This run uses the ASAP7 PDK with modified .lib files. The gates' delay, capacitance and power values were changed, so the results differ from those of the original ASAP7. The other PDK files (.lef, .gds, wire RC) are unchanged.

**src/rtl/seg_pkg.sv**
```systemverilog
// -----------------------------------------------------------------------------
// seg_pkg
// Shared constants and types for the seven-segment scanner.
//   - NUM_DIGITS      : digits on the display
//   - SEG_BLANK       : active-low pattern with every segment off
//   - SEG_DIGIT_0..9  : active-low {g,f,e,d,c,b,a} patterns for BCD 0..9
//   - state_t         : scanner state encoding
//   - shadow_t        : frame-aligned copy of the input digits and mode flag
// -----------------------------------------------------------------------------
package seg_pkg;

  localparam int NUM_DIGITS = 4;

  localparam logic [6:0] SEG_BLANK   = 7'h7F;
  localparam logic [6:0] SEG_DIGIT_0 = 7'h40;
  localparam logic [6:0] SEG_DIGIT_1 = 7'h79;
  localparam logic [6:0] SEG_DIGIT_2 = 7'h24;
  localparam logic [6:0] SEG_DIGIT_3 = 7'h30;
  localparam logic [6:0] SEG_DIGIT_4 = 7'h19;
  localparam logic [6:0] SEG_DIGIT_5 = 7'h12;
  localparam logic [6:0] SEG_DIGIT_6 = 7'h02;
  localparam logic [6:0] SEG_DIGIT_7 = 7'h78;
  localparam logic [6:0] SEG_DIGIT_8 = 7'h00;
  localparam logic [6:0] SEG_DIGIT_9 = 7'h10;

  typedef enum logic {
    S_BLANK = 1'b0,
    S_SCAN  = 1'b1
  } state_t;

  typedef struct packed {
    logic       dy;
    logic [3:0] d3;
    logic [3:0] d2;
    logic [3:0] d1;
    logic [3:0] d0;
  } shadow_t;

endpackage

```
**src/rtl/bcd_to_seg.sv**
```systemverilog
// -----------------------------------------------------------------------------
// bcd_to_seg
// Purely combinational BCD to seven-segment decoder, active-low output.
// Codes 10..15 decode to all segments off.
//   bcd : input  4-bit BCD digit
//   seg : output 7-bit active-low segments {g,f,e,d,c,b,a}
// -----------------------------------------------------------------------------
module bcd_to_seg
  import seg_pkg::*;
(
  input  logic [3:0] bcd,
  output logic [6:0] seg
);

  always_comb begin
    case (bcd)
      4'd0:    seg = SEG_DIGIT_0;
      4'd1:    seg = SEG_DIGIT_1;
      4'd2:    seg = SEG_DIGIT_2;
      4'd3:    seg = SEG_DIGIT_3;
      4'd4:    seg = SEG_DIGIT_4;
      4'd5:    seg = SEG_DIGIT_5;
      4'd6:    seg = SEG_DIGIT_6;
      4'd7:    seg = SEG_DIGIT_7;
      4'd8:    seg = SEG_DIGIT_8;
      4'd9:    seg = SEG_DIGIT_9;
      default: seg = SEG_BLANK;
    endcase
  end

endmodule

```
**src/rtl/seven_seg_scan.sv**
```systemverilog
// -----------------------------------------------------------------------------
// seven_seg_scan
// Time-multiplexes four BCD digits onto a 4-digit seven-segment display.
// Inputs are copied into a shadow only at frame boundaries, so upstream
// changes mid-frame never tear the displayed value.
//   clock      : input  system clock, rising edge
//   reset      : input  synchronous active-high reset
//   num3..num0 : input  BCD digits, num3 leftmost (an[3]), num0 rightmost
//   date_year  : input  0 = date mode (dp after digit 2), 1 = year mode
//   seg        : output segments {g,f,e,d,c,b,a}
//   dp         : output decimal point
//   an         : output digit enables, an[i] drives digit i
//   frame_done : output one-cycle pulse when a 4-digit frame completes
// Parameters:
//   REFRESH_DIV : cycles each digit stays lit (>= 2)
//   ACTIVE_LOW  : 1 = active-low an/seg/dp, 0 = all three inverted
// -----------------------------------------------------------------------------
module seven_seg_scan
  import seg_pkg::*;
#(
  parameter int REFRESH_DIV = 100000,
  parameter bit ACTIVE_LOW  = 1'b1
) (
  input  logic       clock,
  input  logic       reset,
  input  logic [3:0] num3,
  input  logic [3:0] num2,
  input  logic [3:0] num1,
  input  logic [3:0] num0,
  input  logic       date_year,
  output logic [6:0] seg,
  output logic       dp,
  output logic [3:0] an,
  output logic       frame_done
);

  localparam int                 CNT_W   = $clog2(REFRESH_DIV);
  localparam logic [CNT_W-1:0]   CNT_MAX = CNT_W'(REFRESH_DIV - 1);

  // XOR masks that flip the active-low internal encoding when the board
  // wants active-high drive.
  localparam logic [3:0] AN_POL  = {4{~ACTIVE_LOW}};
  localparam logic [6:0] SEG_POL = {7{~ACTIVE_LOW}};
  localparam logic       DP_POL  = ~ACTIVE_LOW;

  localparam logic [3:0] AN_OFF  = 4'hF ^ AN_POL;
  localparam logic [6:0] SEG_OFF = SEG_BLANK ^ SEG_POL;
  localparam logic       DP_OFF  = 1'b1 ^ DP_POL;

  logic [CNT_W-1:0] cnt;
  logic [1:0]       idx;
  state_t           state;
  shadow_t          sh;

  logic             tick;
  state_t           nxt_state;
  logic [1:0]       nxt_idx;
  shadow_t          nxt_sh;
  logic             frame_end;
  logic [3:0]       nxt_digit;
  logic [6:0]       dec_seg;
  logic [3:0]       an_al;
  logic             dp_al;
  shadow_t          live;

  assign tick = (cnt == CNT_MAX);
  assign live = '{dy: date_year, d3: num3, d2: num2, d1: num1, d0: num0};

  // Next-state values are computed here so that the registered outputs can
  // be decoded from the digit and shadow that become current on this edge.
  always_comb begin
    // NOTE: every signal gets a default first, so no path leaves one
    // unassigned and no latch is inferred.
    nxt_state = state;
    nxt_idx   = idx;
    nxt_sh    = sh;
    frame_end = 1'b0;
    if (tick) begin
      if (state == S_BLANK) begin
        nxt_state = S_SCAN;
        nxt_idx   = 2'd0;
        nxt_sh    = live;
      end else if (idx == 2'd3) begin
        nxt_idx   = 2'd0;
        nxt_sh    = live;
        frame_end = 1'b1;
      end else begin
        nxt_idx   = idx + 2'd1;
      end
    end
  end

  always_comb begin
    nxt_digit = nxt_sh.d0;
    case (nxt_idx)
      2'd0: nxt_digit = nxt_sh.d0;
      2'd1: nxt_digit = nxt_sh.d1;
      2'd2: nxt_digit = nxt_sh.d2;
      2'd3: nxt_digit = nxt_sh.d3;
      default: nxt_digit = nxt_sh.d0;
    endcase
  end

  bcd_to_seg u_bcd_to_seg (
    .bcd (nxt_digit),
    .seg (dec_seg)
  );

  assign an_al = ~(4'b0001 << nxt_idx);
  // Decimal point separates day and month ("11.14"); never lit in year mode.
  assign dp_al = !((nxt_idx == 2'd2) && !nxt_sh.dy);

  always_ff @(posedge clock) begin
    // NOTE: the shadow is a handful of flops, not a memory, so it is reset
    // along with the rest of the state.
    if (reset) begin
      cnt        <= '0;
      idx        <= 2'd0;
      state      <= S_BLANK;
      sh         <= '0;
      frame_done <= 1'b0;
      an         <= AN_OFF;
      seg        <= SEG_OFF;
      dp         <= DP_OFF;
    end else begin
      // NOTE: non-blocking assignments keep every flop sampling the
      // pre-edge values, independent of statement order.
      cnt        <= tick ? '0 : cnt + 1'b1;
      idx        <= nxt_idx;
      state      <= nxt_state;
      sh         <= nxt_sh;
      frame_done <= frame_end;
      if (nxt_state == S_SCAN) begin
        an  <= an_al ^ AN_POL;
        seg <= dec_seg ^ SEG_POL;
        dp  <= dp_al ^ DP_POL;
      end else begin
        an  <= AN_OFF;
        seg <= SEG_OFF;
        dp  <= DP_OFF;
      end
    end
  end

endmodule
```
**config.mk**
```make
export PLATFORM = asap7
export DESIGN_NAME = seven_seg_scan
export DESIGN_NICKNAME = d
export VERILOG_FILES = /design/src/rtl/seg_pkg.sv /design/src/rtl/bcd_to_seg.sv /design/src/rtl/seven_seg_scan.sv
export SDC_FILE = /design/constraint.sdc
export NUM_CORES = 1
export LEC_CHECK = 0
export CORE_ASPECT_RATIO = 1.1
export CORE_MARGIN = 1
export CORE_UTILIZATION = 40
export CORNER = TC
export DETAILED_ROUTE_END_ITERATION = 8
export DONT_BUFFER_PORTS = 1
export GPL_ROUTABILITY_DRIVEN = 0
export GPL_TIMING_DRIVEN = 0
export HOLD_SLACK_MARGIN = 2.0
export PLACE_DENSITY = 0.66
export SLEW_MARGIN = 0
export SYNTH_ARGS = -nofsm -noshare
export SYNTH_HDL_FRONTEND = slang
export SYNTH_SLANG_ARGS = --single-unit
export TC_NLDM_LIB_FILES = /design/modified/asap7sc7p5t_AO_RVT_TT_nldm_211120.lib /design/modified/asap7sc7p5t_INVBUF_RVT_TT_nldm_220122.lib /design/modified/asap7sc7p5t_OA_RVT_TT_nldm_211120.lib /design/modified/asap7sc7p5t_SIMPLE_RVT_TT_nldm_211120.lib /design/modified/asap7sc7p5t_SEQ_RVT_TT_nldm_220123.lib
```
**constraint.sdc**
```tcl
# times in ps, capacitances in fF
create_clock -name clock -period 890 [get_ports clock]
set_clock_uncertainty 5 [all_clocks]
set_input_delay 0 -clock clock [delete_from_list [all_inputs] [get_ports clock]]
set_output_delay 0 -clock clock [all_outputs]
set_load 1 [all_outputs]
```
**asap7_excerpts/config.mk**
```make
# Excerpt of asap7/config.mk
# The design's config.mk overrides what is set with ?=.
export DONT_USE_CELLS          = *x1p*_ASAP7* *xp*_ASAP7*
export DONT_USE_CELLS          += SDF* ICG*
export IO_PLACER_H             ?= M4
export IO_PLACER_V             ?= M5
export MIN_ROUTING_LAYER       ?= M2
export MIN_CLK_ROUTING_LAYER   ?= M4
export MAX_ROUTING_LAYER       ?= M7
```
**asap7_excerpts/tech.lef**
```lef
# Excerpt of asap7/lef/asap7_tech_1x_201209.lef
LAYER M2
  TYPE ROUTING ;
  DIRECTION HORIZONTAL ;
  WIDTH 0.018 ;
  PITCH 0.045 0.036 ;
END M2
LAYER M3
  TYPE ROUTING ;
  DIRECTION VERTICAL ;
  PITCH 0.036 ;
  WIDTH 0.018 ;
END M3
LAYER M4
  TYPE ROUTING ;
  DIRECTION HORIZONTAL ;
  PITCH 0.048 ;
  WIDTH 0.024 ;
END M4
LAYER M5
  TYPE ROUTING ;
  DIRECTION VERTICAL ;
  PITCH 0.048 ;
  WIDTH 0.024 ;
END M5
LAYER M6
  TYPE ROUTING ;
  DIRECTION HORIZONTAL ;
  PITCH 0.064 ;
  WIDTH 0.032 ;
END M6
LAYER M7
  TYPE ROUTING ;
  DIRECTION VERTICAL ;
  PITCH 0.064 ;
  WIDTH 0.032 ;
  TYPE ROUTING ;
  DIRECTION VERTICAL ;
END M7
# Excerpt of asap7/lef/asap7sc7p5t_28_R_1x_220121a.lef
SITE asap7sc7p5t
  CLASS CORE ;
  SIZE 0.054 BY 0.270 ;
END asap7sc7p5t
```
**asap7_excerpts/setRC.tcl**
```tcl
# Excerpt of asap7/setRC.tcl
# Resistance in kohm and capacitance in fF, per um of wire. Final timing uses extracted values instead.
set_layer_rc -layer M2 -resistance 4.62311E-02 -capacitance 1.84542E-01
set_layer_rc -layer M3 -resistance 3.63251E-02 -capacitance 1.53955E-01
set_layer_rc -layer M4 -resistance 2.03083E-02 -capacitance 1.89434E-01
set_layer_rc -layer M5 -resistance 1.93005E-02 -capacitance 1.71593E-01
set_layer_rc -layer M6 -resistance 1.18619E-02 -capacitance 1.76146E-01
set_layer_rc -layer M7 -resistance 1.25311E-02 -capacitance 1.47030E-01
set_wire_rc -signal -resistance 3.23151E-02 -capacitance 1.73323E-01
set_wire_rc -clock -resistance 5.13971E-02 -capacitance 1.44549E-01
```
**asap7_excerpts/modified/cells.lib**
```liberty
/* Modified .lib (not the original ASAP7 values) */
/* Excerpt of the modified library that the flow read. Cells: for some kinds of gate, the type with
   the most instances after synthesis of run 1. Some cells of the worst setup path after synthesis
   of run 1 are included. Delay tables are given for some arcs of that path, cut to the rows and
   columns near its slews and loads. Of an arc's conditions, only those that set its delay on the
   path are kept. Further tables are examples, with their first few index points only. Units and
   nominal conditions, the same in each file, are given once. Other cells, attributes and tables are
   omitted. */
/* /design/modified/asap7sc7p5t_AO_RVT_TT_nldm_211120.lib (modified) */
library (asap7sc7p5t_AO_RVT_TT_nldm_211120) {
  delay_model : table_lookup;
  capacitive_load_unit (1,ff);
  leakage_power_unit : "1pW";
  time_unit : "1ps";
  voltage_unit : "1V";
  input_threshold_pct_fall : 50;
  input_threshold_pct_rise : 50;
  nom_voltage : 0.7;
  output_threshold_pct_fall : 50;
  output_threshold_pct_rise : 50;
  slew_lower_threshold_pct_fall : 10;
  slew_lower_threshold_pct_rise : 10;
  slew_upper_threshold_pct_fall : 90;
  slew_upper_threshold_pct_rise : 90;
  lu_table_template (delay_template_7x7_x1) {
    variable_1 : input_net_transition;
    variable_2 : total_output_net_capacitance;
  }
  cell (AO21x1_ASAP7_75t_R) {
    area : 0.08748;
    leakage_power () {
      value : 111.626;
    }
    pin (Y) {
      direction : output;
      function : "(A1 * A2) + (B)";
    }
    pin (A1) {
      direction : input;
      capacitance : 0.556025;
    }
    pin (A2) {
      direction : input;
      capacitance : 0.57002;
    }
    pin (B) {
      direction : input;
      capacitance : 0.570737;
    }
  }
  cell (AO221x2_ASAP7_75t_R) {
    area : 0.16038;
    pin (Y) {
      direction : output;
      function : "(A1 * A2) + (B1 * B2) + (C)";
      timing () {
        related_pin : "A2";
        timing_sense : positive_unate;
        timing_type : combinational;
        when : "(A1 * !B1 * !B2 * !C)";
        cell_rise (delay_template_7x7_x1) {
          index_1 ("10, 20, 40");
          index_2 ("1.44, 2.88, 5.76");
          values ( \
            "37.5969, 42.4662, 50.5193", \
            "40.2115, 45.0633, 53.1533", \
            "45.8404, 50.5464, 58.7784" \
          );
        }
      }
    }
    pin (A1) {
      direction : input;
      capacitance : 0.47135;
    }
    pin (A2) {
      direction : input;
      capacitance : 0.437134;
    }
    pin (B1) {
      direction : input;
      capacitance : 0.517559;
    }
    pin (B2) {
      direction : input;
      capacitance : 0.484716;
    }
    pin (C) {
      direction : input;
      capacitance : 0.481283;
    }
  }
}
/* /design/modified/asap7sc7p5t_INVBUF_RVT_TT_nldm_220122.lib (modified) */
library (asap7sc7p5t_INVBUF_RVT_TT_nldm_211120) {
  lu_table_template (delay_template_7x7_x1) {
    variable_1 : input_net_transition;
    variable_2 : total_output_net_capacitance;
  }
  power_lut_template (power_template_7x7_x1) {
    variable_1 : input_transition_time;
    variable_2 : total_output_net_capacitance;
  }
  cell (BUFx2_ASAP7_75t_R) {
    area : 0.0729;
    leakage_power () {
      value : 259.209;
    }
    pin (Y) {
      direction : output;
      function : "A";
      internal_power () {
        related_pin : "A";
        rise_power (power_template_7x7_x1) {
          index_1 ("5, 10");
          index_2 ("1.44, 2.88");
          values ( \
            "0.144248, 0.151146", \
            "0.141223, 0.147548" \
          );
        }
      }
    }
    pin (A) {
      direction : input;
      capacitance : 0.400709;
    }
  }
  cell (BUFx6f_ASAP7_75t_R) {
    area : 0.1458;
    pin (Y) {
      direction : output;
      function : "A";
      timing () {
        related_pin : "A";
        timing_sense : positive_unate;
        timing_type : combinational;
        cell_fall (delay_template_7x7_x1) {
          index_1 ("5, 10, 20");
          index_2 ("2.88, 5.76, 11.52");
          values ( \
            "17.4414, 19.9147, 24.0505", \
            "19.4544, 21.9298, 26.074", \
            "23.3864, 25.8268, 29.9714" \
          );
        }
      }
    }
    pin (A) {
      direction : input;
      capacitance : 0.902153;
    }
  }
  cell (INVx1_ASAP7_75t_R) {
    area : 0.04374;
    leakage_power () {
      value : 86.97;
    }
    pin (Y) {
      direction : output;
      function : "!A";
      timing () {
        related_pin : "A";
        timing_sense : negative_unate;
        timing_type : combinational;
        cell_rise (delay_template_7x7_x1) {
          index_1 ("5, 10, 20");
          index_2 ("0.72, 1.44");
          values ( \
            "5.87108, 8.36506", \
            "7.39446, 9.87351", \
            "9.85422, 12.9783" \
          );
        }
      }
    }
    pin (A) {
      direction : input;
      capacitance : 0.613729;
    }
  }
}
/* /design/modified/asap7sc7p5t_OA_RVT_TT_nldm_211120.lib (modified) */
library (asap7sc7p5t_OA_RVT_TT_nldm_211120) {
  lu_table_template (delay_template_7x7_x1) {
    variable_1 : input_net_transition;
    variable_2 : total_output_net_capacitance;
  }
  cell (OA211x2_ASAP7_75t_R) {
    area : 0.11664;
    leakage_power () {
      value : 194.889;
    }
    pin (Y) {
      direction : output;
      function : "(A1 * B * C) + (A2 * B * C)";
    }
    pin (A1) {
      direction : input;
      capacitance : 0.395355;
    }
    pin (A2) {
      direction : input;
      capacitance : 0.418695;
    }
    pin (B) {
      direction : input;
      capacitance : 0.318988;
    }
    pin (C) {
      direction : input;
      capacitance : 0.327608;
    }
  }
  cell (OA33x2_ASAP7_75t_R) {
    area : 0.1458;
    pin (Y) {
      direction : output;
      function : "(A1 * B1) + (A1 * B2) + (A1 * B3) + (A2 * B1) + (A2 * B2) + (A2 * B3) + (A3 * B1) + (A3 * B2) + (A3 * B3)";
      timing () {
        related_pin : "A3";
        timing_sense : positive_unate;
        timing_type : combinational;
        when : "(!A1 * !A2 * B1 * B2 * !B3)";
        cell_fall (delay_template_7x7_x1) {
          index_1 ("10, 20");
          index_2 ("1.44, 2.88");
          values ( \
            "65.6498, 72.8794", \
            "69.6892, 76.9108" \
          );
        }
      }
    }
    pin (A1) {
      direction : input;
      capacitance : 0.41776;
    }
    pin (A2) {
      direction : input;
      capacitance : 0.393522;
    }
    pin (A3) {
      direction : input;
      capacitance : 0.445857;
    }
    pin (B1) {
      direction : input;
      capacitance : 0.444578;
    }
    pin (B2) {
      direction : input;
      capacitance : 0.428876;
    }
    pin (B3) {
      direction : input;
      capacitance : 0.473905;
    }
  }
}
/* /design/modified/asap7sc7p5t_SIMPLE_RVT_TT_nldm_211120.lib (modified) */
library (asap7sc7p5t_SIMPLE_RVT_TT_nldm_211120) {
  lu_table_template (delay_template_7x7_x1) {
    variable_1 : input_net_transition;
    variable_2 : total_output_net_capacitance;
  }
  power_lut_template (power_template_7x7_x1) {
    variable_1 : input_transition_time;
    variable_2 : total_output_net_capacitance;
  }
  cell (AND3x1_ASAP7_75t_R) {
    area : 0.08748;
    leakage_power () {
      value : 91.6916;
    }
    pin (Y) {
      direction : output;
      function : "(A * B * C)";
      timing () {
        related_pin : "A";
        timing_sense : positive_unate;
        timing_type : combinational;
        cell_rise (delay_template_7x7_x1) {
          index_1 ("5, 10, 20");
          index_2 ("0.72, 1.44, 2.88");
          values ( \
            "22.5603, 26.4562, 33.1188", \
            "23.895, 27.8396, 34.4257", \
            "26.8471, 30.6782, 37.3293" \
          );
        }
      }
    }
    pin (A) {
      direction : input;
      capacitance : 0.406931;
    }
    pin (B) {
      direction : input;
      capacitance : 0.38158;
    }
    pin (C) {
      direction : input;
      capacitance : 0.38108;
    }
  }
  cell (NAND2x1_ASAP7_75t_R) {
    area : 0.08748;
    leakage_power () {
      value : 123.168;
    }
    pin (Y) {
      direction : output;
      function : "(!A) + (!B)";
      internal_power () {
        related_pin : "B";
        rise_power (power_template_7x7_x1) {
          index_1 ("5, 10");
          index_2 ("0.72, 1.44, 2.88");
          values ( \
            "0.12991, 0.135077, 0.139263", \
            "0.124799, 0.128848, 0.133531" \
          );
        }
      }
    }
    pin (A) {
      direction : input;
      capacitance : 0.722834;
    }
    pin (B) {
      direction : input;
      capacitance : 0.722942;
    }
  }
  cell (NAND2x2_ASAP7_75t_R) {
    area : 0.1458;
    pin (Y) {
      direction : output;
      function : "(!A) + (!B)";
      timing () {
        related_pin : "B";
        timing_sense : negative_unate;
        timing_type : combinational;
        cell_rise (delay_template_7x7_x1) {
          index_1 ("20, 40");
          index_2 ("1.44, 2.88, 5.76");
          values ( \
            "13.4508, 16.9193, 22.8014", \
            "17.9853, 22.6464, 30.0821" \
          );
        }
      }
    }
    pin (A) {
      direction : input;
      capacitance : 1.4031;
    }
    pin (B) {
      direction : input;
      capacitance : 1.48885;
    }
  }
  cell (NOR2x1_ASAP7_75t_R) {
    area : 0.08748;
    leakage_power () {
      value : 73.8565;
    }
    pin (Y) {
      direction : output;
      function : "(!A * !B)";
      timing () {
        related_pin : "A";
        timing_sense : negative_unate;
        timing_type : combinational;
        cell_rise (delay_template_7x7_x1) {
          index_1 ("5, 10");
          index_2 ("0.72, 1.44");
          values ( \
            "14.529, 18.9211", \
            "16.8828, 21.3095" \
          );
        }
      }
    }
    pin (A) {
      direction : input;
      capacitance : 0.720979;
    }
    pin (B) {
      direction : input;
      capacitance : 0.73237;
    }
  }
  cell (OR3x1_ASAP7_75t_R) {
    area : 0.08748;
    leakage_power () {
      value : 127.435;
    }
    pin (Y) {
      direction : output;
      function : "(A) + (B) + (C)";
      timing () {
        related_pin : "A";
        timing_sense : positive_unate;
        timing_type : combinational;
        cell_fall (delay_template_7x7_x1) {
          index_1 ("5, 10, 20");
          index_2 ("0.72, 1.44");
          values ( \
            "26.2607, 29.9272", \
            "27.3213, 30.9889", \
            "30.249, 33.9078" \
          );
        }
      }
    }
    pin (A) {
      direction : input;
      capacitance : 0.520528;
    }
    pin (B) {
      direction : input;
      capacitance : 0.486695;
    }
    pin (C) {
      direction : input;
      capacitance : 0.486946;
    }
  }
  cell (XNOR2x1_ASAP7_75t_R) {
    area : 0.17496;
    pin (Y) {
      direction : output;
      function : "(A * B) + (!A * !B)";
      timing () {
        related_pin : "B";
        timing_sense : positive_unate;
        timing_type : combinational;
        when : "A";
        cell_rise (delay_template_7x7_x1) {
          index_1 ("20, 40");
          index_2 ("0.72, 1.44, 2.88");
          values ( \
            "24.4268, 26.5975, 30.4084", \
            "28.4209, 30.6869, 34.6151" \
          );
        }
      }
    }
    pin (A) {
      direction : input;
      capacitance : 1.45878;
    }
    pin (B) {
      direction : input;
      capacitance : 1.4557;
    }
  }
  cell (XNOR2x2_ASAP7_75t_R) {
    area : 0.16038;
    leakage_power () {
      value : 324.056;
    }
    pin (Y) {
      direction : output;
      function : "(A * B) + (!A * !B)";
    }
    pin (A) {
      direction : input;
      capacitance : 0.933749;
    }
    pin (B) {
      direction : input;
      capacitance : 0.902734;
    }
  }
}
/* /design/modified/asap7sc7p5t_SEQ_RVT_TT_nldm_220123.lib (modified) */
library (asap7sc7p5t_SEQ_RVT_TT_nldm_220123) {
  lu_table_template (delay_template_7x7) {
    variable_1 : input_net_transition;
    variable_2 : total_output_net_capacitance;
  }
  power_lut_template (passive_power_template_7x1) {
    variable_1 : input_transition_time;
  }
  cell (DFFHQNx1_ASAP7_75t_R) {
    area : 0.2916;
    leakage_power () {
      value : 360.687;
    }
    pin (QN) {
      direction : output;
      function : "IQN";
      timing () {
        related_pin : "CLK";
        timing_sense : non_unate;
        timing_type : rising_edge;
        cell_fall (delay_template_7x7) {
          index_1 ("5, 10, 20");
          index_2 ("1.44, 2.88");
          values ( \
            "43.541, 50.6926", \
            "45.0352, 52.1875", \
            "47.8499, 55.0007" \
          );
        }
      }
    }
    pin (CLK) {
      direction : input;
      capacitance : 0.389284;
      internal_power () {
        when : "(!D * !QN)";
        fall_power (passive_power_template_7x1) {
          index_1 ("5, 10");
          values ( \
            "0.424639, 0.4221" \
          );
        }
      }
    }
    pin (D) {
      direction : input;
      capacitance : 0.458234;
    }
    ff (IQN,IQNN) {
      clocked_on : "CLK";
      next_state : "!D";
    }
  }
}
```
Results with the modified .lib:
# After elaboration in Yosys (flattened, before gate mapping)
# Memories as Yosys holds them, arrays and structs flattened. A register that Yosys moved wholly into a read port is not among the register bits.
# Cells that the tools add are included.
dict set report totals {
  n_memories 1
  output_inout_bits 13
  romBits 112
  reg_bits 43
}
# name depth word_bits read_ports rd_clocked_by_memory_dff wr line
set mem_list {}
lappend mem_list {{(no name shown)} 16 7 1 1 0 bcd_to_seg.sv:16} ;# case (bcd)
dict set report classes {
  n_reduce_logical 7
  n_eq_ne 5
  n_bitwise 4
  add_sub_neg 2
  muxes 9
  n_shift 1
}
# cell count
set op_table {}
lappend op_table {{$mux W17} 3}
lappend op_table {{$add A17 B1 Y17 const B} 1}
lappend op_table {{$eq A17 B17 Y1 const B} 1}
lappend op_table {{$pmux W4 S4} 1}
lappend op_table {{$eq A2 B2 Y1 const B} 3}
lappend op_table {{$mux W2} 3}
lappend op_table {{$not A4 Y4} 1}
lappend op_table {{$reduce_or A2 Y1} 2}
lappend op_table {{$shl A1 B2 Y4 const A} 1}
lappend op_table {{$not A1 Y1} 3}
lappend op_table {{$reduce_or A3 Y1} 1}
lappend op_table {{$add A2 B1 Y2 const B} 1}
lappend op_table {{$eq A2 B1 Y1 const B} 1}
lappend op_table {{$logic_not A1 Y1} 2}
lappend op_table {{$logic_not A2 Y1} 1}
lappend op_table {{$mux W1} 2}
lappend op_table {{$logic_and A1 B1 Y1} 1}

# Logic depth before layout (Yosys ltp)
# Gate-level depths: netlist of run 1.
dict set report depth {
  word_depth 7
  depth_mapped 11
  depth_no_buf 8
}

# Modules after synthesis
# Synthesis of run 1 repeated with hierarchy kept, for this count alone.
dict set report unflattened {
  hier_cells 292
  hier_area_um2 35.546
}
# module cells_per_inst seq_area_each_um2 area_per_inst_um2 n_inst
set modules_own_cells {}
lappend modules_own_cells {seven_seg_scan 264 14.580 32.980 1}
lappend modules_own_cells {bcd_to_seg 28 0.000 2.566 1}

# Least setup slack after synthesis of run 1
# OpenSTA, ideal clock, no wires.
dict set report synth_timing {
  path_kind {flip-flop to flip-flop}
  from {register cnt[3]}
  to {register seg[3]}
  arrival_time_ps 410.3
  path_slack_ps 457.1
  stages_incl_launch_ff 10
  path_buffers 1
  period_less_slack_ps 432.9
  t_required_ps 867.4
  setup_ps 17.6
  path_cell_list {DFFHQNx1 -> OR5x1 -> BUFx6f -> OR3x1 -> OR5x1 -> OA21x2 -> OA33x2 -> NAND2x2 -> XNOR2x1 -> AO221x2}
}
dict set report synth_between {
  elab_chain_len 4
  elab_cells_between_ends 11
}
# element line
set synth_lines {}
lappend synth_lines {{from (decl)} seven_seg_scan.sv:50} ;# logic [CNT_W-1:0] cnt;
lappend synth_lines {{from (signal assigned)} seven_seg_scan.sv:128} ;# cnt <= tick ? '0 : cnt + 1'b1;
lappend synth_lines {{$eq A17 B17 Y1 *} seven_seg_scan.sv:66} ;# assign tick = (cnt == CNT_MAX);
lappend synth_lines {{$mux W2 or $mux W1 (tied branches)} seven_seg_scan.sv:78} ;# if (tick) begin
lappend synth_lines {{$eq A2 B2 Y1 (tied with other cells)} seven_seg_scan.sv:95} ;# case (nxt_idx)
lappend synth_lines {{$pmux W4 S4 or $reduce_or A2 Y1 (tied branches)} -}
lappend synth_lines {{to (decl)} seven_seg_scan.sv:31} ;# output logic [6:0] seg,
# Every way passes the cells marked *; elsewhere a longest branch is shown, timed or not.
# A chain may end at the register's enable or synchronous reset.

# Final worst setup path of run 1
dict set report layout_timing {
  from {register cnt[3]}
  to {register seg[0]}
}
# The elaborated chain is that of the path after synthesis.

# Use of the excerpt's cells after synthesis of run 1
# cell_type count area_um2
set synth_cells_by_type {}
lappend synth_cells_by_type {DFFHQNx1 50 14.580}
lappend synth_cells_by_type {INVx1 43 1.881}
lappend synth_cells_by_type {BUFx2 38 2.770}
lappend synth_cells_by_type {NAND2x1 22 1.925}
lappend synth_cells_by_type {AND3x1 21 1.837}
lappend synth_cells_by_type {AO21x1 19 1.662}
lappend synth_cells_by_type {OR3x1 13 1.137}
lappend synth_cells_by_type {OA211x2 12 1.400}
lappend synth_cells_by_type {NOR2x1 10 0.875}
lappend synth_cells_by_type {XNOR2x2 4 0.642}
lappend synth_cells_by_type {XNOR2x1 1 0.175}
lappend synth_cells_by_type {AO221x2 1 0.160}
lappend synth_cells_by_type {BUFx6f 1 0.146}
lappend synth_cells_by_type {NAND2x2 1 0.146}
lappend synth_cells_by_type {OA33x2 1 0.146}
lappend synth_cells_by_type {{types not in the excerpt (19)} 76 8.763}
lappend synth_cells_by_type {{all cells} 313 38.243}

# Slew, load and delay along the worst setup path after synthesis of run 1
# OpenSTA, ideal clock, no wires.
dict set report synth_launch {
  path_kind {flip-flop to flip-flop}
  launch_clock_arrival_ps 0.0
}
# cell_type arc edge_in_out input_slew_ps load_cap_fF arc_delay_ps
set synth_arcs {}
lappend synth_arcs {DFFHQNx1 {CLK to QN} {rise to fall} 0.0 2.19 45.7}
lappend synth_arcs {OR5x1 {D to Y} {fall to fall} 25.9 0.90 51.0}
lappend synth_arcs {BUFx6f {A to Y} {fall to fall} 18.0 4.76 24.2}
lappend synth_arcs {OR3x1 {A to Y} {fall to fall} 11.2 1.37 31.0}
lappend synth_arcs {OR5x1 {E to Y} {fall to fall} 16.7 1.78 55.1}
lappend synth_arcs {OA21x2 {B to Y} {fall to fall} 24.5 0.93 36.4}
lappend synth_arcs {OA33x2 {A3 to Y} {fall to fall} 15.5 2.61 73.8}
lappend synth_arcs {NAND2x2 {B to Y} {fall to rise} 34.2 5.17 26.6}
lappend synth_arcs {XNOR2x1 {B to Y} {rise to rise} 34.7 1.21 28.9}
lappend synth_arcs {AO221x2 {A2 to Y} {rise to rise} 22.3 0.46 37.6}
dict set report synth_capture {
  arrival_time_ps 410.3
  t_required_ps 867.4
  path_slack_ps 457.1
}

Results with the modified .lib:
==> flow_summary.yaml, run 1 <==
clock_tree:
  numCtsBuffers: 5
  cts_sinks: 50
  clock_path_buffers: 2
  clkLatencyLatePin_ps: 60
  ctsResizeCount: 0
  htree_levels: 2
  hold_buffers: 41
  path_clk_slew_ps: 46
  cts_tree: "done"
  post-cts-setup-buffers: 0
  root_buffer: "BUFx2"
route:
  finalWirelength_um: 686
  drc: 0
  drt_iter0_markers: 103
  avgRoutedWirePerCell_um: 1.57
  dr.pass1.iters: 4
  ant_nets: 0
  num_vias: 2697
  vias_per_cell: 6.19
synth:
  synth_cell_types: 34
  ys_seq_area_share_pct: 38.1
  ys_ff_latch: 50
  synth_cells: 313
  ys.flop_type: "DFFHQNx1"
  async_flop_share_pct: 0
  ys_warn_count: 1
  syn_area_per_cell_sq_um: 0.122
  syn_nets: 332
  syn_area_sq_um: 38.2
setup_path:
  required_ps: 931
  worstPathMaxFanout: 9
  cp_slowest_cell: "DFFHQNx1"
  cp-end-kind: "register"
  crit_arrival_ps: 504
  criticalPathCategory: "register to register"
  max_stage_delay_ps: 59
  path_cells: "OR5x1, BUFx6f, OR3x1, OR5x1, OAI21x1, AOI221x1, OR2x2, BUFx3, OA21x2, OAI21x1"
  start_kind: "register"
timing:
  fin_crit_sh_pct: 52.0
  setup_slack_ps: 427
  slew_headroom_pct: 70.6
  max_freq_mhz: 2160
  fin_crit_ps: 463
  setup_violations: 0
  hold_viol_final: 0
  final_max_slew_viol_count: 0
  tightest_slew_ps: 94.2
  rsz0062_at_grt: "false"
  setup_tns_ps: 0
run:
  drv_cap: 0
die:
  num_io_pins: 32
  core_area_sq_um: 92.8
  die_w_um: 11.3
  die_area_sq_um: 139
  initial_core_util_pct: 41.2
  die_h_um: 12.3
  row_count: 37
global_route:
  grt_pass1_vias: 2533
  grt_usage_pct: 6.38
  grt_pass1_wl_um: 1150
  overflow: 0
  grt_max_degree: 16
layout:
  insertedDiodeCount: 0
  final_common_cell: "BUFx2"
  area.growth.synth_to_final_pct: 15.1
  drive_above_1_share_pct: 37.8
  n_fill_cell: 470
  layout.cells.non_filler: 436
  final_cell_mix: "84 x BUFx2, 50 x DFFHQNx1, 43 x INVx1"
  fin_nets: 380
  fin_util_pct: 47.4
worst_hold_path:
  hold_path_class: "input pin to register"
placement:
  hpwl_um: 487
  pre_cts_slack_ps: 436
  post-place-cells: 387
  portBuffers: 0
power:
  vdd_drop_max_mv: 0.505
  p_leak_uw: 0.0638
  power_density_nw_per_um2: 1790
outcome:
  status: "finished, final reports clean"
## final cells by class
class / count / area, sq um / share of cell area [%]
Sequential cell: 50 / 14.6 / 33.1
Tap cell: 74 / 2.16 / 4.90
Inverter: 43 / 1.88 / 4.27
Clock buffer: 6 / 0.481 / 1.09
Clock inverter: 2 / 0.146 / 0.331
Multi-Input combinational cell: 178 / 18.6 / 42.3
Timing Repair Buffer: 41 / 2.99 / 6.79
Buffer: 42 / 3.18 / 7.22
## through the flow
step           hold WS [ps]  instance area [sq um]  power [uW]
2_1_floorplan          27.6                   38.2        53.2
5_1_grt                11.1                   44.0        81.7
6_report               12.8                   44.0        79.0
3_3_place_gp           31.6                   40.4        53.6
3_5_place_dp           32.0                   40.4        53.6
4_1_cts                7.31                   44.0        79.7
## kinds of logic after synthesis
kind of cell	Yosys count	synth area share (%)
flops	50	38.1
buf+inv	85	13.2
xor+xnor	7	2.97
simple gates	108	26.2
compound gates	63	19.5
## path summary, 6_finish.rpt
check | endpoint | slack (ps) | from | depth (start not counted)
worst min-delay path | dp | 13 | date_year | 6
worst max register to register | seg[0] | 427 | cnt[3] | 10
worst max-delay path | seg[0] | 427 | cnt[3] | 10
worst min register to register | sh[1] | 69 | sh[1] | 2
## synthesized netlist by cell type (3+ instances only)
cell type / count / area [sq um]
DFFHQNx1: 50 / 14.6
INVx1: 43 / 1.88
BUFx2: 38 / 2.77
NAND2x1: 22 / 1.92
AND3x1: 21 / 1.84
AO21x1: 19 / 1.66
OR3x1: 13 / 1.14
OA211x2: 12 / 1.40
AND2x2: 10 / 0.875
NOR2x1: 10 / 0.875
OR4x1: 10 / 1.02
OAI21x1: 9 / 1.05
OR2x2: 8 / 0.700
AND4x1: 7 / 0.714
OA21x2: 5 / 0.510
AOI22x1: 4 / 0.583
OR5x1: 4 / 0.467
XNOR2x2: 4 / 0.642
BUFx3: 3 / 0.262
## sequential cells by signal, summed over array words and instances, names as in the netlist
register / flops
sh: 17
seg: 7
dp: 1
an: 4
state: 1
cnt: 17
idx: 2
frame_done: 1
## worst max-delay path, delay by kind of cell, from the launching register on
family / cells / cell delay, ps
buffers and inverters: 2 / 54
and+or+nand+nor: 4 / 178
AOI/OAI and AO/OA: 4 / 151
DFF: 1 / 59
## per-layer routing
| metal | routed length, um | part of all wire [%] | global-route usage, % | vias up |
|---|---|---|---|---|
| M5 | 22 | 3.2 | 2.28 | 0 |
| M2 | 287 | 42 | 14.9 | 1430 |
| M4 | 51 | 7.4 | 1.93 | 19 |
| M7 | 0 | 0 | 0 | - |
| M3 | 325 | 47 | 12.1 | 116 |
| M6 | 0 | 0 | 0 | 0 |
| M1 | - | - | - | 1132 |
## where the power goes
part           internal, uW  leakage, uW  total [uW]  switching (uW)
Sequential             48.9       0.0171        49.3           0.384
Combinational          1.90       0.0455        3.44            1.50
Clock                  7.21      0.00117        26.2            19.0
Total                  58.1       0.0638        79.0            20.9
(Power assumes the default switching activity.)
==> inputs of run 2 (changes only) <==
--- a/config.mk
+++ b/config.mk
@@ -5,6 +5,7 @@
 export SDC_FILE = /design/constraint.sdc
 export NUM_CORES = 1
 export LEC_CHECK = 0
+export ABC_AREA = 1
 export CORE_ASPECT_RATIO = 1.1
 export CORE_MARGIN = 1
 export CORE_UTILIZATION = 40
==> constraint.sdc (replaced) <==
# times in ps, capacitances in fF
create_clock -name clock -period 460 [get_ports clock]
set_clock_uncertainty 5 [all_clocks]
set_input_delay 0 -clock clock [delete_from_list [all_inputs] [get_ports clock]]
set_output_delay 0 -clock clock [all_outputs]
set_load 1 [all_outputs]
Results with the modified .lib:
==> flow_summary.yaml, run 2 <==
setup_path:
  cp_slowest_cell: "DFFHQNx1"
  cpMostUsedCell: "NAND2x1"
  critPathBufInv: 4
  crit_arrival_ps: 437
  criticalPathCategory: "register to register"
  reg2regPathDepth: 15
  max_stage_delay_ps: 61
  path_cells: "NOR2x2, NAND2x2, NOR2x2, NAND3x2, INVx2, BUFx6f, NAND2x1, BUFx2, NAND2x1, NAND2x1, NAND2x1, NOR2x2, INVx2, OR3x1, NAND3x1"
  critical_path.top_delay_family: "simple AND/OR/NAND/NOR gates"
  start_kind: "register"
  worstPathMaxFanout: 10
  required_ps: 498
  cp-end-kind: "register"
  cp_num_cells: 15
clock_tree:
  clkLatencyLatePin_ps: 59
  post-cts-setup-buffers: 0
  path_clk_slew_ps: 45
  clock_path_buffers: 2
  cts_sinks: 50
  numCtsBuffers: 5
  cts_tree: "done"
  htree_levels: 2
  root_buffer: "BUFx2"
  ctsResizeCount: 0
die:
  initial_core_util_pct: 41.3
  row_count: 39
  num_io_pins: 32
  die_h_um: 12.8
  core_area_sq_um: 103
  die_w_um: 11.8
  die_area_sq_um: 151
synth:
  synth.largest_area_cell: "DFFHQNx1"
  yosys.area.top_type_share_pct: 34.3
  ys_warn_count: 1
  syn_area_sq_um: 42.5
  async_flop_share_pct: 0
  ys_seq_area_share_pct: 34.3
  synth_common_cells: "114 x NAND2x1, 77 x INVx1, 50 x DFFHQNx1, 21 x AND2x2, 19 x NAND3x1"
  synth_cells: 373
  synth_area_leaders: "DFFHQNx1 34%, NAND2x1 23%, INVx1 7.9%"
  syn_area_per_cell_sq_um: 0.114
  synth_cell_types: 21
  ys_ff_latch: 50
  ys.flop_type: "DFFHQNx1"
  yosysMostFrequentCell: "NAND2x1"
  syn_nets: 392
layout:
  area.growth.synth_to_final_pct: 16.6
  drive_above_1_share_pct: 31.1
  insertedDiodeCount: 0
  final_common_cell: "NAND2x1"
  fin_nets: 456
  reg_top3: "cnt: 17 flops, sh: 17 flops, seg: 7 flops"
  final_cell_mix: "114 x NAND2x1, 77 x INVx1, 73 x BUFx2"
  layout.cells.non_filler: 516
timing:
  slew_headroom_pct: 78.3
  max_freq_mhz: 2510
  setup_slack_ps: 61.1
  setup_violations: 0
  hold_viol_final: 0
  final_max_slew_viol_count: 0
  fin_crit_sh_pct: 86.7
  setup_tns_ps: 0
  tightest_slew_ps: 69.6
  rsz0062_at_grt: "false"
  fin_crit_ps: 399
route:
  route.m3.wl_um: 327
  wl_m4_um: 38
  finalWirelength_um: 632
  top_layer: "M5"
  drc: 0
  wl_m2_um: 243
  drt_iter0_markers: 19
  avgRoutedWirePerCell_um: 1.22
  ant_nets: 0
  num_vias: 2605
  dr.pass1.iters: 2
  vias_per_cell: 5.05
global_route:
  overflow: 0
  grt_pass1_wl_um: 1110
  grt_pass1_vias: 2759
  grt_usage_pct: 5.53
  grt_max_degree: 15
power:
  power_density_nw_per_um2: 3040
  vdd_drop_max_mv: 1.01
  p_leak_uw: 0.0721
  total_power_uw: 151
placement:
  portBuffers: 0
  post-place-cells: 451
  pre_cts_slack_ps: 67.6
  hpwl_um: 477
outcome:
  status: "finished, final reports clean"
worst_hold_path:
  hold_depth: 6
  hold_path_class: "input pin to register"
run:
  drv_cap: 0
-- run 2: routing by layer --
metal,track usage [%],vias to the layer above
M4,1.69,18
M1,-,1203
M6,0,0
M2,10.9,1322
M5,1.77,0
M3,12.3,62
M7,0,-
-- run 2: worst register-to-register path, stage delays in order (launching register included) --
cell and delay, ps:
DFFHQNx1 61, NOR2x2 34, NAND2x2 27, NOR2x2 27, NAND3x2 28, INVx2 18
BUFx6f 29, NAND2x1 12, BUFx2 20, NAND2x1 10, NAND2x1 14, NAND2x1 12
NOR2x2 22, INVx2 16, OR3x1 34, NAND3x1 15
-- run 2: per-stage QoR --
stage	util, %	instance area [sq um]	hold WS (ps)
3_3_place_gp	43.5	44.7	6.79
6_report	48.1	49.5	5.97
5_1_grt	48.1	49.5	5.89
4_1_cts	48.1	49.5	5.87
3_5_place_dp	43.5	44.7	7.21
2_1_floorplan	-	42.5	6.31
-- run 2: logic make-up after synthesis --
| kind of cell | count (synthesis) | share of synthesized area (%) |
|---|---|---|
| DFF | 50 | 34.3 |
| AOI/OAI and AO/OA | 14 | 3.47 |
| and+or+nand+nor | 209 | 49.9 |
| buffers and inverters | 100 | 12.3 |
-- run 2: final cells by class --
type / instances / area [sq um]
Buffer: 16 / 1.43
Multi-Input combinational cell: 223 / 22.7
Clock inverter: 1 / 0.0583
Fill cell: 548 / 53.4
Inverter: 84 / 3.78
Sequential cell: 50 / 14.6
Timing Repair Buffer: 57 / 4.16
Tap cell: 78 / 2.27
Clock buffer: 7 / 0.554
-- run 2: report_power, final --
group          leakage, uW  internal [uW]  switching, uW
registers           0.0171           94.6          0.515
clock network      0.00112           14.7           34.7
logic               0.0539           2.88           3.28
total               0.0721            112           38.5
-- run 2: path summary, 6_finish.rpt --
check,startpoint,endpoint,slack (ps)
setup reg to reg,cnt[0],seg[0],61
hold / removal,num3[2],sh[14],6
hold reg to reg,cnt[3],cnt[3],55
setup / recovery,cnt[0],seg[0],61
-- run 2: what timing repair did --
| action | CTS | global route |
|---|---|---|
| hold buffers | 57 | 0 |
| setup endpoints to repair | 0 | 0 |
| endpoints found under the hold margin | 38 | 0 |
==> inputs of run 3 (changes only) <==
--- a/config.mk
+++ b/config.mk
@@ -16,6 +16,8 @@
 export GPL_TIMING_DRIVEN = 0
 export HOLD_SLACK_MARGIN = 2.0
 export PLACE_DENSITY = 0.66
+export REMOVE_ABC_BUFFERS = 1
+export SETUP_SLACK_MARGIN = 2.0
 export SLEW_MARGIN = 0
 export SYNTH_ARGS = -nofsm -noshare
 export SYNTH_HDL_FRONTEND = slang
Results with the modified .lib:
==> flow_summary.yaml, run 3 (same netlist as run 2, synthesis figures left out) <==
setup_path:
  criticalPathCategory: "register to register"
  start_kind: "register"
  path_cells: "NOR2x2, NAND2x2, NOR2x2, NAND3x2, INVx2, NAND2x1, BUFx2, NAND2x1, NAND2x1, NAND2x1, NOR2x2, NAND2x1, OR2x2, NAND3x1"
  crit_arrival_ps: 465
  cp-end-kind: "register"
  required_ps: 501
  cp_slowest_cell: "DFFHQNx1"
  max_stage_delay_ps: 61
  regToRegSetupSlack_ps: 36
  worstPathMaxFanout: 16
  cpMostUsedCell: "NAND2x1"
layout:
  insertedDiodeCount: 0
  final_common_cell: "NAND2x1"
  reg_top3: "cnt: 17 flops, sh: 17 flops, seg: 7 flops"
  n_fill_cell: 523
  final_cell_mix: "114 x NAND2x1, 77 x INVx1, 63 x BUFx2"
  area.growth.synth_to_final_pct: 13.6
  seqCellArea_sq_um: 14.6
  multi_input_area_sq_um: 22.7
  fin_nets: 441
  drive_above_1_share_pct: 28.8
clock_tree:
  clkLatencyLatePin_ps: 60
  cts_tree: "done"
  cts_sinks: 50
  post-cts-setup-buffers: 0
  root_buffer: "BUFx2"
  htree_levels: 2
  clock_path_buffers: 2
  numCtsBuffers: 5
  path_clk_slew_ps: 44
timing:
  tightest_slew_ps: 98.7
  rsz0062_at_grt: "false"
  max_freq_mhz: 2360
  final_max_slew_viol_count: 0
  setup_violations: 0
  setup_tns_ps: 0
  fin_crit_ps: 424
  fin_crit_sh_pct: 92.3
  slew_headroom_pct: 69.2
  hold_viol_final: 0
die:
  die_area_sq_um: 151
  num_io_pins: 32
  die_h_um: 12.8
  core_area_sq_um: 103
  initial_core_util_pct: 41.3
  row_count: 39
  die_w_um: 11.8
global_route:
  grt_pass1_vias: 2641
  grt_usage_pct: 5.32
  overflow: 0
  grt_max_degree: 24
  grt_pass1_wl_um: 1070
placement:
  hpwl_um: 449
  portBuffers: 0
worst_hold_path:
  hold_path_class: "input pin to register"
route:
  dr.pass1.iters: 3
  avgRoutedWirePerCell_um: 1.21
  drt_iter0_markers: 20
  num_vias: 2589
  ant_nets: 0
  finalWirelength_um: 605
  vias_per_cell: 5.17
  drc: 0
power:
  p_leak_uw: 0.0670
  power_density_nw_per_um2: 3180
  vdd_drop_max_mv: 1.49
  total_power_uw: 153
run:
  drv_cap: 0
outcome:
  status: "finished, final reports clean"
## run 3: final cells by class
cell class,count,share of cell area [%]
Multi-Input combinational cell,223,47.1
Sequential cell,50,30.2
Timing Repair Buffer,58,8.76
Inverter,84,7.83
Tap cell,78,4.71
Clock buffer,7,1.24
Clock inverter,1,0.181
## run 3: final timing paths
path	start	end	cells past startpoint
hold reg to reg	cnt[7]	cnt[7]	2
setup reg to reg	cnt[0]	seg[0]	14
hold / removal	num0[0]	sh[0]	6
setup / recovery	cnt[0]	seg[0]	14
## run 3: through the flow
stage	instance area (sq um)	hold slack [ps]	setup WS, ps	cells	utilization (%)
finish	48.2	7.33	35.6	501	46.9
global route	48.2	4.19	14.0	501	46.9
CTS	48.2	4.30	20.6	501	46.9
detailed placement	43.3	7.17	44.2	435	42.1
global placement	43.3	6.87	50.3	435	42.1
floorplan	41.0	6.31	92.6	357	-
## run 3: repair_timing
item	in CTS	in global routing
endpoints found under the hold margin	30	0
setup endpoints to repair	0	7
hold buffers	58	0
gates resized for setup	0	1
## run 3: routing by layer
layer	up-vias	routed length (um)	GRT usage, %
M5	0	22	2.02
M7	-	0	0
M3	71	306	11.4
M1	1172	-	-
M2	1324	243	10.6
M4	22	32	1.77
M6	0	0	0
## run 3: worst max-delay path, delay by kind of cell, from the launching register on
kind,cells,cell delay (ps)
simple gates,12,274
flops,1,61
buf+inv,2,64
## run 3: where the power goes
group	leakage [uW]	switching, uW	internal [uW]
clock network	0.00134	36.0	16.6
registers	0.0171	0.498	94.6
logic	0.0486	3.05	2.52
